==> src/rtl/maxnet_input_sequencer.sv <==
// Feeds four serial samples to the max-finding network, sequences init/start,
// then returns the winner index (or an all-ones abort code) over a valid/ready port.
module maxnet_input_sequencer #(
    parameter int DATA_W  = 32,
    parameter int IDX_W   = 16,
    parameter int TIMEOUT = 1024
) (
    input  logic              clk,
    input  logic              rst,
    input  logic [DATA_W-1:0] in_data,
    input  logic              in_valid,
    output logic              in_ready,
    output logic [DATA_W-1:0] x1,
    output logic [DATA_W-1:0] x2,
    output logic [DATA_W-1:0] x3,
    output logic [DATA_W-1:0] x4,
    output logic              init,
    output logic              start,
    input  logic              done,
    input  logic [IDX_W-1:0]  max_index,
    output logic [IDX_W-1:0]  result_index,
    output logic              result_err,
    output logic              result_valid,
    input  logic              result_ready,
    output logic              busy
);
    localparam int WD_W = $clog2(TIMEOUT) + 1;

    typedef enum logic [2:0] {
        FILL   = 3'd0,
        INIT   = 3'd1,
        START  = 3'd2,
        WAIT   = 3'd3,
        REPORT = 3'd4
    } state_t;

    state_t            state_reg, state_next;
    logic [1:0]        count_reg, count_next;
    logic [WD_W-1:0]   wd_reg, wd_next;
    logic [IDX_W-1:0]  res_idx_reg, res_idx_next;
    logic              res_err_reg, res_err_next;
    logic [DATA_W-1:0] word_reg [4];
    logic              in_xfer;

    // Handshake outputs decode from state only; in_ready is also masked by reset.
    assign in_ready     = (state_reg == FILL) && !rst;
    assign in_xfer      = in_valid && in_ready;
    assign init         = (state_reg == INIT);
    assign start        = (state_reg == START);
    assign result_valid = (state_reg == REPORT);
    assign busy         = (state_reg != FILL);
    assign result_index = res_idx_reg;
    assign result_err   = res_err_reg;
    assign x1           = word_reg[0];
    assign x2           = word_reg[1];
    assign x3           = word_reg[2];
    assign x4           = word_reg[3];

    always_ff @(posedge clk) begin
        if (rst) begin
            state_reg   <= FILL;
            count_reg   <= 2'd0;
            wd_reg      <= '0;
            res_idx_reg <= '0;
            res_err_reg <= 1'b0;
        end else begin
            state_reg   <= state_next;
            count_reg   <= count_next;
            wd_reg      <= wd_next;
            res_idx_reg <= res_idx_next;
            res_err_reg <= res_err_next;
        end
    end

    generate
        for (genvar gi = 0; gi < 4; gi++) begin : g_word
            always_ff @(posedge clk) begin
                if (rst) begin
                    word_reg[gi] <= '0;
                end else if (in_xfer && (count_reg == 2'(gi))) begin
                    word_reg[gi] <= in_data;
                end
            end
        end
    endgenerate

    always_comb begin
        state_next   = state_reg;
        count_next   = count_reg;
        wd_next      = wd_reg;
        res_idx_next = res_idx_reg;
        res_err_next = res_err_reg;
        case (state_reg)
            FILL: begin
                if (in_xfer) begin
                    count_next = count_reg + 2'd1;
                    if (count_reg == 2'd3) begin
                        count_next = 2'd0;
                        state_next = INIT;
                    end
                end
            end
            INIT: state_next = START;
            START: begin
                wd_next    = '0;
                state_next = WAIT;
            end
            WAIT: begin
                wd_next = wd_reg + WD_W'(1);
                // done takes priority over a watchdog expiry in the same cycle
                if (done) begin
                    res_idx_next = max_index;
                    res_err_next = 1'b0;
                    state_next   = REPORT;
                end else if (wd_reg == WD_W'(TIMEOUT - 1)) begin
                    res_idx_next = '1;
                    res_err_next = 1'b1;
                    state_next   = REPORT;
                end
            end
            REPORT: begin
                if (result_ready) begin
                    state_next = FILL;
                end
            end
            default: state_next = FILL;
        endcase
    end
endmodule
==> config.mk <==
export PLATFORM = asap7
export DESIGN_NAME = maxnet_input_sequencer
export DESIGN_NICKNAME = d
export VERILOG_FILES = /design/src/rtl/maxnet_input_sequencer.sv
export SDC_FILE = /design/constraint.sdc
export NUM_CORES = 1
export LEC_CHECK = 0
export BUFFER_PORTS_ARGS = -buffer_cell BUFx4_ASAP7_75t_R
export CAP_MARGIN = 5
export CORE_MARGIN = 0.75
export CORE_UTILIZATION = 54
export CORNER = TC
export DETAILED_ROUTE_END_ITERATION = 6
export PLACE_DENSITY = 0.92
export RECOVER_POWER = 100
export SYNTH_ARGS = -nofsm -noshare
export SYNTH_HDL_FRONTEND = slang
export SYNTH_SLANG_ARGS = --single-unit
==> constraint.sdc <==
# times in ps, capacitances in fF
create_clock -name clk -period 320 [get_ports clk]
set_input_delay 64 -clock clk [delete_from_list [all_inputs] [get_ports clk]]
set_output_delay 64 -clock clk [all_outputs]
set_load 0.5 [all_outputs]
== Word-level counts from Yosys, hierarchy flattened ==
Memories as Yosys holds them, arrays and structs flattened.
Cells that the tools add are included.

* Memories: 1
* Bits in registers: 33
* RAM bits: 128
* Bits of input ports: 53
* Logic and storage cells: 69
* Output and inout bits: 150

* Bitwise logic cells: 4
* Reduce and logical (&&, ||, !) cells: 15
* Muxes and demuxes: 30
* Equality and inequality tests: 12
* $add $sub $neg: 2

{| class="wikitable"
|+ Memory list
! memory !! depth !! bits a word !! rd ports !! clocked after memory_dff !! write ports !! RTL line !! source
|-
| word_reg || 4 || 32 || 4 || 0 || 4 || 42 || <nowiki>logic [DATA_W-1:0] word_reg [4];</nowiki>
|}

{| class="wikitable"
|+ Operator list
! kind !! number
|-
| $mux 32 || 4
|-
| $mux 16 || 2
|-
| $pmux 11 s2 || 1
|-
| $mux 1 || 16
|-
| $mux 3 || 5
|-
| $pmux 3 s5 || 1
|-
| $add 11x1->11 const B || 1
|-
| $eq 11x10->1 const B || 1
|-
| $eq 3x2->1 const B || 2
|-
| $logic_and 1x1->1 || 6
|-
| $eq 2x2->1 const B || 2
|-
| $ne 2x1->1 const B || 2
|-
| $or 1x1->1 || 4
|-
| $reduce_and 2->1 || 2
|-
| $reduce_and 4->1 || 1
|-
| $reduce_bool 2->1 || 2
|-
| $eq 3x1->1 const B || 1
|-
| $eq 3x3->1 const B || 1
|-
| $logic_not 3->1 || 1
|-
| $ne 3x3->1 const B || 1
|-
| $reduce_bool 3->1 || 1
|-
| $add 2x1->2 const B || 1
|-
| $eq 2x1->1 const B || 1
|-
| $logic_not 2->1 || 1
|-
| 3 further kinds || 3
|}

== Depth between registers and ports, before layout ==
Gate-level depths: netlist (run 1).

* Depth after elaboration: 8
* Mapped depth: 7
* Gate-level depth less buffers: 4

== Least setup slack after synthesis (run 1) ==
No wires, ideal clock.

* Path kind: reg-to-reg
* Start: register wd_reg[5]
* End: register res_idx_reg[7], in the netlist result_index[7]
* Arrival: 262.8 ps
* Clock period less this slack: 283.3 ps
* Path buffers: 2
* Slack: 36.7 ps
* Setup time: 20.5 ps
* Cell stages (with the launch flop): 7
* Data required time: 299.5 ps
* Cell sequence: DFFHQNx1 -> OR5x1 -> OR5x1 -> AO21x1 -> BUFx6f -> BUFx12f -> AOI221x1

* Cells in the longest elaborated chain, start to end: 3

{| class="wikitable"
|+ RTL lines
! what !! RTL line !! source
|-
| start: declaration || 39 || <nowiki>logic [WD_W-1:0] wd_reg, wd_next;</nowiki>
|-
| start signal: assignment || 69 || <nowiki>wd_reg <= wd_next;</nowiki>
|-
| $eq 11x10->1 || 115 || <nowiki>end else if (wd_reg == WD_W'(TIMEOUT - 1)) begin</nowiki>
|-
| $reduce_bool 2->1 (no source line) || - ||
|-
| $reduce_and 2->1 (no source line) || - ||
|-
| end signal: assignment || 70 || <nowiki>res_idx_reg <= res_idx_next;</nowiki>
|-
| end: declaration || 40 || <nowiki>logic [IDX_W-1:0] res_idx_reg, res_idx_next;</nowiki>
|}

No other way between the ends.
A chain may end at the register's enable or synchronous reset.

== Worst setup path in the final report (run 1) ==
* Start: register state_reg[1]
* End: output start

* Cells in the longest elaborated chain, start to end: 1

{| class="wikitable"
|+ RTL lines
! what !! RTL line !! source
|-
| start: declaration || 37 || <nowiki>state_t state_reg, state_next;</nowiki>
|-
| start signal: assignment || 67 || <nowiki>state_reg <= state_next;</nowiki>
|-
| $eq 3x2->1 || 49 || <nowiki>assign start = (state_reg == START);</nowiki>
|-
| end: declaration || 18 || <nowiki>output logic start,</nowiki>
|}

No other way between the ends.

==> metrics, run 1 <==
reg2reg setup slack=10 ps; dpl ws=33.35 ps; P_leak=0.1371 uW; Netlist Area Pre-Place=96.93 um2; Slew @ Worst Pin=197.4 ps; via count=6775; chip height=14.90 um; Synth Register Bits=161; Worst Path Max Fanout=7; Hold Path Class=input pin to flop; placed insts=986; run status=finished, final reports clean; largest net degree at the start of global routing=75; worst r2r path cells=6; root buf cell=BUFx4; Crit. End Element=output port; Cell variety after synth=27; vias in the first global route=6423; # rows=49; Initial Util=0.5493; die area=221.9 um2; WP data required=256 ps; sequential share of the synthesized area=0.4844; synth warn=1; Hold Buf Count CTS=0; Final Util=0.7053; Area Growth Syn to Fin=28.40%; CP startpoint kind=flop; Core ar.=176.5 um2; post-route ant nets=0; Routed WL per cell=1.818 um; final hold vios=0; Final Non-Filler Cells=1021; FF-to-FF Start=state_reg[2]; Clock Sinks=161; Global Route Usage Sum=0.1038; max_slew headroom=0.3831; number of CTS-inserted buffers=17; number of diodes=0; DRC Markers=0; most frequent cells in the layout=202 x BUFx4, 170 x INVx1, 160 x DFFHQNx1, 133 x OAI21x1, 132 x OA21x2; Worst Path Arrival=246 ps; post-detail-place hpwl=1384 um; Largest register FFs=128; TNS Setup=0 ps; Final Setup Violations=0; share of cells above drive strength 1=0.4388; Crit path depth=4; min setup slack post-route=9.709 ps; Clock Skew=5.809 ps; post-DR vias/cell=6.636; syn_nets=773; reg2reg end=word_reg[0][18]; worst setup path start=state_reg[1]; final worst path period need=310.3 ps; htree depth=4; final WL=1856 um; maximum VDD drop=4330 uV; Port Buffers=202; critical path endpoint=start; crit path cell chain=BUFx3 > INVx2 > AND3x1 > BUFx4; TritonCTS clock tree=built; first-pass GRT wire length=3064 um; total congestion overflow=0; Pwr per Cell Area=11530 mW/mm2; CP Class=flop to output port; Clk Latency, worst-skew pair=83 ps; Hold Path Depth=2; final period utilization=0.9697; fmax=3223 MHz; Avg Inst Size Synth=0.1346 um2; Chip Width=14.90 um; Max Cap Viol=0; Max Slew Vio Count=0; RSZ-0062 raised after global routing=false; CP delay by family, top=buffers and inverters; # nets final=963; Worst Path Buf+Inv=3; DRT iter0 DRCs=229; routability cong.=0.5611; DRT Pass-1 Iters=4; Clk pin slew, worst setup/hold paths=16 ps; max incr delay on CP=55 ps; slowest stage cell, crit path=DFFHQNx1; Syn Inst Count=720; leading cell type in the layout, fill and taps excluded=BUFx4; clk buf depth=2; I/O Pins=203
## stage by stage
| step | instance area (um2) | total power [uW] | hold WS (ps) |
|---|---|---|---|
| final | 124.5 | 1435 | 10.46 |
| after global routing | 124.5 | 1466 | 6.051 |
| after CTS | 124.5 | 1440 | 12.28 |
| after detailed placement | 117.9 | 842.7 | 57.92 |
| after global placement | 117.9 | 840.1 | 57.76 |
| after floorplan | 96.93 | 765.6 | 55.72 |
## layer usage
metal,track usage,part of all wire,wire [um]
M6,0,0,0
M7,0,0,0
M2,0.2392,0.39,715
M3,0.1957,0.47,871
M5,0.04174,0.048,90
M4,0.03327,0.096,179
## how the worst min path moves through the flow
| stage | startpoint | end | slack [ps] |
|---|---|---|---|
| after global placement | result_index[2] | result_index[2] | 58 |
| final | in_data[20] | word_reg[2][20] | 10 |
| after global routing | in_data[22] | word_reg[2][22] | 6 |
| after floorplan | result_index[0] | result_index[0] | 56 |
| after CTS | in_data[13] | word_reg[0][13] | 12 |
| after detailed placement | result_index[15] | result_index[15] | 58 |
## kinds of logic (layout without fill, tap and decap cells)
family	count (synthesis)	in the layout	share of synthesized area
buf+inv	222	425	0.1206
flops	161	161	0.4844
xor+xnor	5	5	0.008273
simple gates	44	44	0.04528
compound gates	288	288	0.3415
## power by group
| group | leakage [uW] | internal, uW | switching, uW |
|---|---|---|---|
| Clock | 0.00917 | 390 | 221 |
| Sequential | 0.0357 | 639 | 20.9 |
| Combinational | 0.0922 | 97.5 | 66.1 |
## area by class of cell
type | instances | area [um2]
Clock buffer | 30 | 6.022
Clock inverter | 2 | 0.3937
Fill cell | 796 | 52.01
Inverter | 171 | 7.494
Multi-Input combinational cell | 337 | 38.27
Sequential cell | 161 | 46.96
Tap cell | 98 | 2.858
Timing Repair Buffer | 222 | 22.45
## cell usage after synthesis, drive strengths merged
master,count,area (um2)
AND5,2,0.2333
OR2,2,0.1750
NOR2,6,0.5249
OR5,8,0.9331
AO32,1,0.1166
OA21,132,13.47
OR4,1,0.1021
DFFHQN,161,46.95
AND2,6,0.5249
INV,171,7.480
AOI211,1,0.1750
AOI21,1,0.1166
AOI221,16,3.266
XNOR2,2,0.3208
BUF,51,4.214
OAI21,133,15.51
XOR2,3,0.4811
NAND3,1,0.2916
AO21,1,0.08748
OA211,3,0.3499
OR3,8,0.7144
AND4,1,0.1021
AND3,9,0.7873
## repair_timing
action                                  CTS  global route
setup buffers                             2             1
gates resized for setup                   1             1
endpoints found under the setup margin    2             3
Note: power is estimated with default switching activity, not from simulation.
==> inputs of run 2 (changes only) <==
Settings changed: ABC_AREA set to 1, CORE_UTILIZATION 54 to 55.
==> run 2 against run 1 <==
Compared with the run above:
- the run now ends with negative setup slack unresolved
- setup slack worse by 27 ps
- highest routed layer unchanged
- sequential share of layout area down 3.2 points
- total power up 4.8%
- critical endpoint is now word_reg[3][15]
- synthesized cell count up 8.5%
- largest cell class is now multi-input combinational cells
==> metrics, run 2 <==
Hold Path Class=input pin to flop; FF-to-FF Start=state_reg[2]; clock share of power=0.419 (-0.007); number of CTS-inserted buffers=17 (unchanged); Hold Buf Count CTS=0 (unchanged); max_slew headroom=0.3658 (-0.01729); most frequent cells in the layout=203 x BUFx4, 163 x INVx1, 158 x DFFHQNx1, 149 x OAI21x1, 124 x NAND3x1; fmax=2966 MHz (-8.0%); syn_nets=834 (+7.9%); Hold WS=5.772 ps (-4.691 ps); Largest register FFs=128 (unchanged); most common cell in the netlist=INVx1; main combinational cell family by area after synthesis=simple AND/OR/NAND/NOR gates; Hold Path Depth=2 (unchanged); Design Area, Final=136.1 um2 (+9.4%); clk buf depth=2 (unchanged); P_leak=0.1369 uW (about the same); leading cell type in the layout, fill and taps excluded=BUFx4; ys flop type=DFFHQNx1; Syn Inst Count=781 (+8.5%); worst hold start=rst; top cells by area, synth=DFFHQNx1 42%, NAND3x1 18%, OAI21x1 15%, INVx1 6.4%, BUFx12f 4.9%; CP startpoint kind=flop; Port Buffers=202 (unchanged); DRT Pass-1 Iters=6 (+2); I/O Pins=203 (unchanged); maximum VDD drop=4282 uV (-1.1%); share of cells above drive strength 1=0.3022 (-0.1366); share of synthesized flip-flops with an asynchronous set or reset=0 (unchanged); routability cong.=0.5400 (-3.8%); RSZ-0062 raised after global routing=false; post-DR vias/cell=6.550 (-1.3%); number of diodes=0 (unchanged); via count=6923 (+2.2%); Area Growth Syn to Fin=20.61%; Pwr per Cell Area=11040 mW/mm2 (-4.2%); Worst Hold Path EP=state_reg[1]; Netlist Area Pre-Place=112.8 um2 (+16%); Chip Width=15.82 um (+6.2%); CP Class=flop to flop; synth warn=1 (unchanged); Max Cap Viol=0 (unchanged); Core ar.=200.9 um2 (+14%); die area=250.4 um2 (+13%); final worst path period need=337.2 ps (+26.91 ps); list of most frequent post-synthesis cells=165 x INVx1, 161 x DFFHQNx1, 149 x OAI21x1, 130 x NAND3x1, 41 x BUFx2; post-route ant nets=0 (unchanged); power share of the sequential group=0.437 (-0.023); run status=finished, violations left; vias in the first global route=6841 (+6.5%); Post-Place Cell Area=128.6 um2 (+9.1%); Final Setup Violations=52 (+52); Adder-Cell Fraction of Synth Area=0 (unchanged); final WL=2067 um (+11%); DR WL M3=1008 um (+16%); final period utilization=1.054 (+0.08410); dpl ws=31.35 ps (-1.996 ps); Pint=1105 uW (-2.0%); reg2reg end=word_reg[3][15]; largest net degree at the start of global routing=63 (-16%); # rows=52 (+6.1%); Clk Latency, worst-skew pair=84 ps (about the same); Logic pwr share=0.144 (+0.030); Max Slew Vio Count=0 (unchanged); WP data required=395 ps (+139 ps); htree depth=4 (unchanged); first-pass GRT wire length=3311 um (+8.1%); final hold vios=0 (unchanged); Clk pin slew, worst setup/hold paths=17 ps (about the same); Clock Sinks=161 (unchanged); simple-gate share of the synthesized area=0.2304 (+0.1851); Avg Inst Size Synth=0.1445 um2 (+7.3%); Crit. End Element=flop; failing checks=negative setup slack; DRC Markers=0 (unchanged); DRT iter0 DRCs=174 (-24%); switching fraction of total power=0.2649 (+0.05040); Cell variety after synth=27 (unchanged); Clock Skew=6.533 ps (+0.7238 ps); root buf cell=BUFx4; wire length on M4=178 um (-0.56%); Synth area leader=DFFHQNx1; Switching Power=398.2 uW (+29%); Routed WL per cell=1.956 um (+7.6%); post-detail-place hpwl=1523 um (+10%); post-synth top area share=0.4160 (-0.06834); chip height=15.82 um (+6.2%); # nets final=993 (+3.1%); reg2reg setup slack=-17 ps (-27 ps); Worst Path Arrival=413 ps (+166 ps); total design power=1503 uW (+4.8%); sequential share of the synthesized area=0.4160 (-0.06834); Post-CTS Setup Repair Bufs=0 (-2); Global Route Usage Sum=0.1029 (-0.0009312); Worst Path Max Fanout=60 (+53); Slew @ Worst Pin=202.9 ps (+5.531 ps); TritonCTS clock tree=built; Synth Register Bits=161 (unchanged); area share of xor/xnor cells in the synthesized design=0 (-0.008273); Initial Util=0.5617 (+0.01240); Compound-Gate Fraction of Synth Area=0.1961 (-0.1453); highest metal used=M5; wl on M2=795 um (+11%); min setup slack post-route=-17.20 ps (-26.91 ps); worst r2r path cells=6 (unchanged); total congestion overflow=0 (unchanged)
==> run 2: cell types whose count changed after synthesis, sizes merged, moves of 6 or more <==
cell / delta
AO21: +6
AOI21: +22
NAND3: +130
NOR2: +13
BUF: +31
NAND2: +11
INV: -6
AOI221: -16
OA21: -124
OAI21: +16
OR3: -6
OR5: -8
==> run 2: final cells by class <==
| cell class | instances | area, um2 |
|---|---|---|
| clock buffer | 24 | 5.511 |
| sequential | 161 | 46.99 |
| inverter | 165 | 7.246 |
| clock inverter | 8 | 1.458 |
| timing repair buffer | 222 | 23.04 |
| fill | 886 | 64.81 |
| tap | 104 | 3.033 |
| multi-input combinational | 373 | 48.83 |
==> run 2: power by group through the flow <==
stage | combinational (uW) | sequential (uW) | clock [uW]
global route | 227 | 657 | 650
finish | 217 | 657 | 629
detailed placement | 217 | 677 | 0
CTS | 218 | 657 | 633
global placement | 215 | 677 | 0
floorplan | 180 | 675 | 0
==> run 2: what timing repair did <==
item	CTS	global route
gates resized for setup	1	11
setup endpoints to repair	1	49
cloned	0	0
==> run 2: kinds of logic (layout without fill, tap and decap cells) <==
logic type	after synthesis	after routing
and+or+nand+nor	182	182
buffers and inverters	247	419
AOI/OAI and AO/OA	191	191
DFF	161	161
==> run 2: metrics by stage <==
step,TNS (ps),cells,util
after detailed placement,0,1025,0.6401
after global routing,0,1057,0.6774
final,-297.5,1057,0.6774
after floorplan,0,781,-
after global placement,0,1025,0.6401
after CTS,0,1057,0.6749
==> run 2: layer usage <==
metal | track usage | vias to the layer above
M1 | - | 2760
M2 | 0.2357 | 3649
M3 | 0.2055 | 392
M4 | 0.03159 | 122
M5 | 0.02940 | 0
M6 | 0 | 0
M7 | 0 | -
==> run 2: worst max-delay path, cell delays in order (launching register included) <==
cell and delay, ps:
DFFHQNx2 78, NAND3x2 34, NOR2x2 16, AND2x2 33, BUFx10 38, NAND3x1 50, OAI21x1 19
==> run 2: worst max path at each step <==
stage                  from  cells past startpoint          endpoint  slack, ps
2_1_floorplan  state_reg[2]                      7      state_reg[2]         37
3_3_place_gp   state_reg[2]                      7  result_index[12]         40
3_5_place_dp   state_reg[2]                      7  result_index[10]         31
4_1_cts        state_reg[0]                      3              init          2
5_1_grt        state_reg[2]                      6   word_reg[2][21]          2
6_report       state_reg[2]                      6   word_reg[3][15]        -17
==> inputs of run 3 (changes only) <==
Settings changed: ABC_AREA 1 to not set, CORE_UTILIZATION 55 to 48, PLACE_DENSITY 0.92 to 0.87.
Clock period 320 ps to 280 ps, I/O delays scaled along.
==> run 3 against run 2 <==
Compared with the run above:
- the run still ends with negative setup slack unresolved
- global-route usage shrank 0.66 points
- highest routed layer unchanged
- clock skew decreased by 1.3 ps
- setup slack improved by 13 ps
==> metrics, run 3 (same netlist as run 1, synthesis figures left out) <==
Post-Place Cell Area=119.1 um2 (-7.4%); wire length on M4=241 um (+35%); Pint=1227 uW (+11%); crit path cell chain=BUFx3 > BUFx6f > AND3x1 > BUFx4f; Initial Util=0.4861 (-0.07558); vias in the first global route=6497 (-5.0%); Slew @ Worst Pin=194.6 ps (-8.318 ps); first-pass GRT wire length=3096 um (-6.5%); power share of the sequential group=0.474 (+0.037); Clock Sinks=161 (unchanged); root buf cell=BUFx4; Largest register FFs=128 (unchanged); clk buf depth=2 (unchanged); Max Cap Viol=0 (unchanged); final period utilization=1.017; maximum VDD drop=4802 uV (+12%); switching fraction of total power=0.2283 (-0.03666); via count=7036 (+1.6%); routability cong.=0.5477 (+1.4%); Max Slew Vio Count=0 (unchanged); TritonCTS clock tree=built; leading cell type in the layout, fill and taps excluded=BUFx4; failing checks=negative setup slack; most frequent cells in the layout=199 x BUFx4, 168 x INVx1, 161 x DFFHQNx1, 133 x OAI21x1, 132 x OA21x2; number of CTS-inserted buffers=17 (unchanged); Core ar.=199.4 um2 (-0.75%); Worst Path Max Fanout=3 (-95%); Routed WL per cell=2.008 um (+2.7%); Crit. End Element=output port; chip height=15.71 um (-0.72%); RSZ-0062 raised after global routing=true; fmax=3513 MHz; post-route ant nets=0 (unchanged); htree depth=4 (unchanged); Area Growth Syn to Fin=35.03%; DR WL M3=1020 um (+1.2%); TNS Setup=-76.44 ps (+221.1 ps); number of diodes=0 (unchanged); die area=246.8 um2 (-1.4%); Final Setup Violations=34 (-35%); Clk pin slew, worst setup/hold paths=17 ps (about the same); P_leak=0.1549 uW (+13%); CP startpoint kind=flop; clock share of power=0.400 (-0.019); Logic pwr share=0.125 (-0.019); WP data required=224 ps (-171 ps); final hold vios=0 (unchanged); Pwr per Cell Area=12150 mW/mm2 (+10%); Design Area, Final=130.9 um2 (-3.8%); DRC Markers=0 (unchanged); DRT iter0 DRCs=90 (-48%); Chip Width=15.71 um (-0.72%); Switching Power=362.9 uW (-8.9%); total congestion overflow=0 (unchanged); final worst path period need=284.6 ps; final WL=2133 um (+3.2%); max incr delay on CP=56 ps (-22 ps); wl on M2=794 um (-0.13%); slowest stage cell, crit path=DFFHQNx1; Clock Skew=5.231 ps (-1.301 ps); placed insts=1000 (-2.4%); Final Util=0.6564 (-0.02103); CP Class=flop to output port; # rows=52 (unchanged); post-DR vias/cell=6.625 (+1.2%); Clk Latency, worst-skew pair=83 ps (-2 ps); DRT Pass-1 Iters=3 (-3); min setup slack post-route=-4.639 ps (+12.56 ps); # nets final=999 (+0.60%); Global Route Usage Sum=0.09628 (-0.006629); run status=finished, violations left; I/O Pins=203 (unchanged); share of cells above drive strength 1=0.4676 (+0.1654); max_slew headroom=0.3918 (+0.02599); Port Buffers=202 (unchanged); largest net degree at the start of global routing=59 (-6.3%); Worst Path Arrival=229 ps (-184 ps); post-detail-place hpwl=1409 um (-7.5%); Hold Path Class=input pin to flop; dpl ws=12.85 ps (-18.50 ps); Final Non-Filler Cells=1062 (+0.47%)
run 3: cell count changes in the layout (fill, tap and decap cells not counted), sizes merged, moves of 6 or more:
| cell | delta |
|---|---|
| AO21 | -6 |
| AOI21 | -22 |
| AOI221 | +16 |
| BUF | +39 |
| NAND2 | -11 |
| NAND3 | -130 |
| NOR2 | -13 |
| OA21 | +124 |
| OAI21 | -16 |
| OR3 | +6 |
| OR5 | +8 |
run 3: final cells by class:
type,count,area [um2]
clock buffer,27,5.118
clock inverter,4,0.5686
fill,926,68.51
inverter,171,7.567
multi-input combinational,337,38.58
sequential,161,46.95
tap,104,3.033
timing repair buffer,258,29.07
run 3: power groups by stage:
stage | sequential, uW | combinational (uW) | clock (uW)
2_1_floorplan | 773 | 101 | 0
4_1_cts | 754 | 188 | 641
6_report | 754 | 199 | 637
5_1_grt | 755 | 209 | 659
3_3_place_gp | 776 | 185 | 0
3_5_place_dp | 776 | 187 | 0
run 3: per-layer routing:
metal  global-route usage  up-vias  share of wire
M1                      -     2777              -
M2                 0.2167     3729           0.37
M3                 0.1870      424           0.48
M4                0.03944      106           0.11
M5                0.02798        0          0.036
M6                      0        0              0
M7                      0        -              0
run 3: path summary, 6_finish.rpt:
kind,from,to,slack [ps],cells after the start
max,state_reg[1],result_valid,-5,4
min,in_data[3],word_reg[1][3],6,2
max reg2reg,state_reg[1],word_reg[0][30],-4,7
min reg2reg,result_index[14],result_index[14],57,1
run 3: critical path, delay by kind of cell, from the launching register on:
family / cells / cell delay (ps)
AND/OR/NAND/NOR: 1 / 25
flip-flops: 1 / 56
buffers and inverters: 3 / 64
run 3: repair_timing:
item,in CTS,in global routing
hold buffers,0,0
pin swaps,3,5
gates resized for setup,14,69
setup buffers,9,9
endpoints found under the setup margin,4,117
cloned,0,13
run 3: stage by stage:
step	total power [uW]	hold slack, ps
floorplan	875.0	55.72
global placement	961.0	57.71
detailed placement	963.4	58.19
CTS	1583	3.343
global route	1623	0.2450
finish	1590	5.771
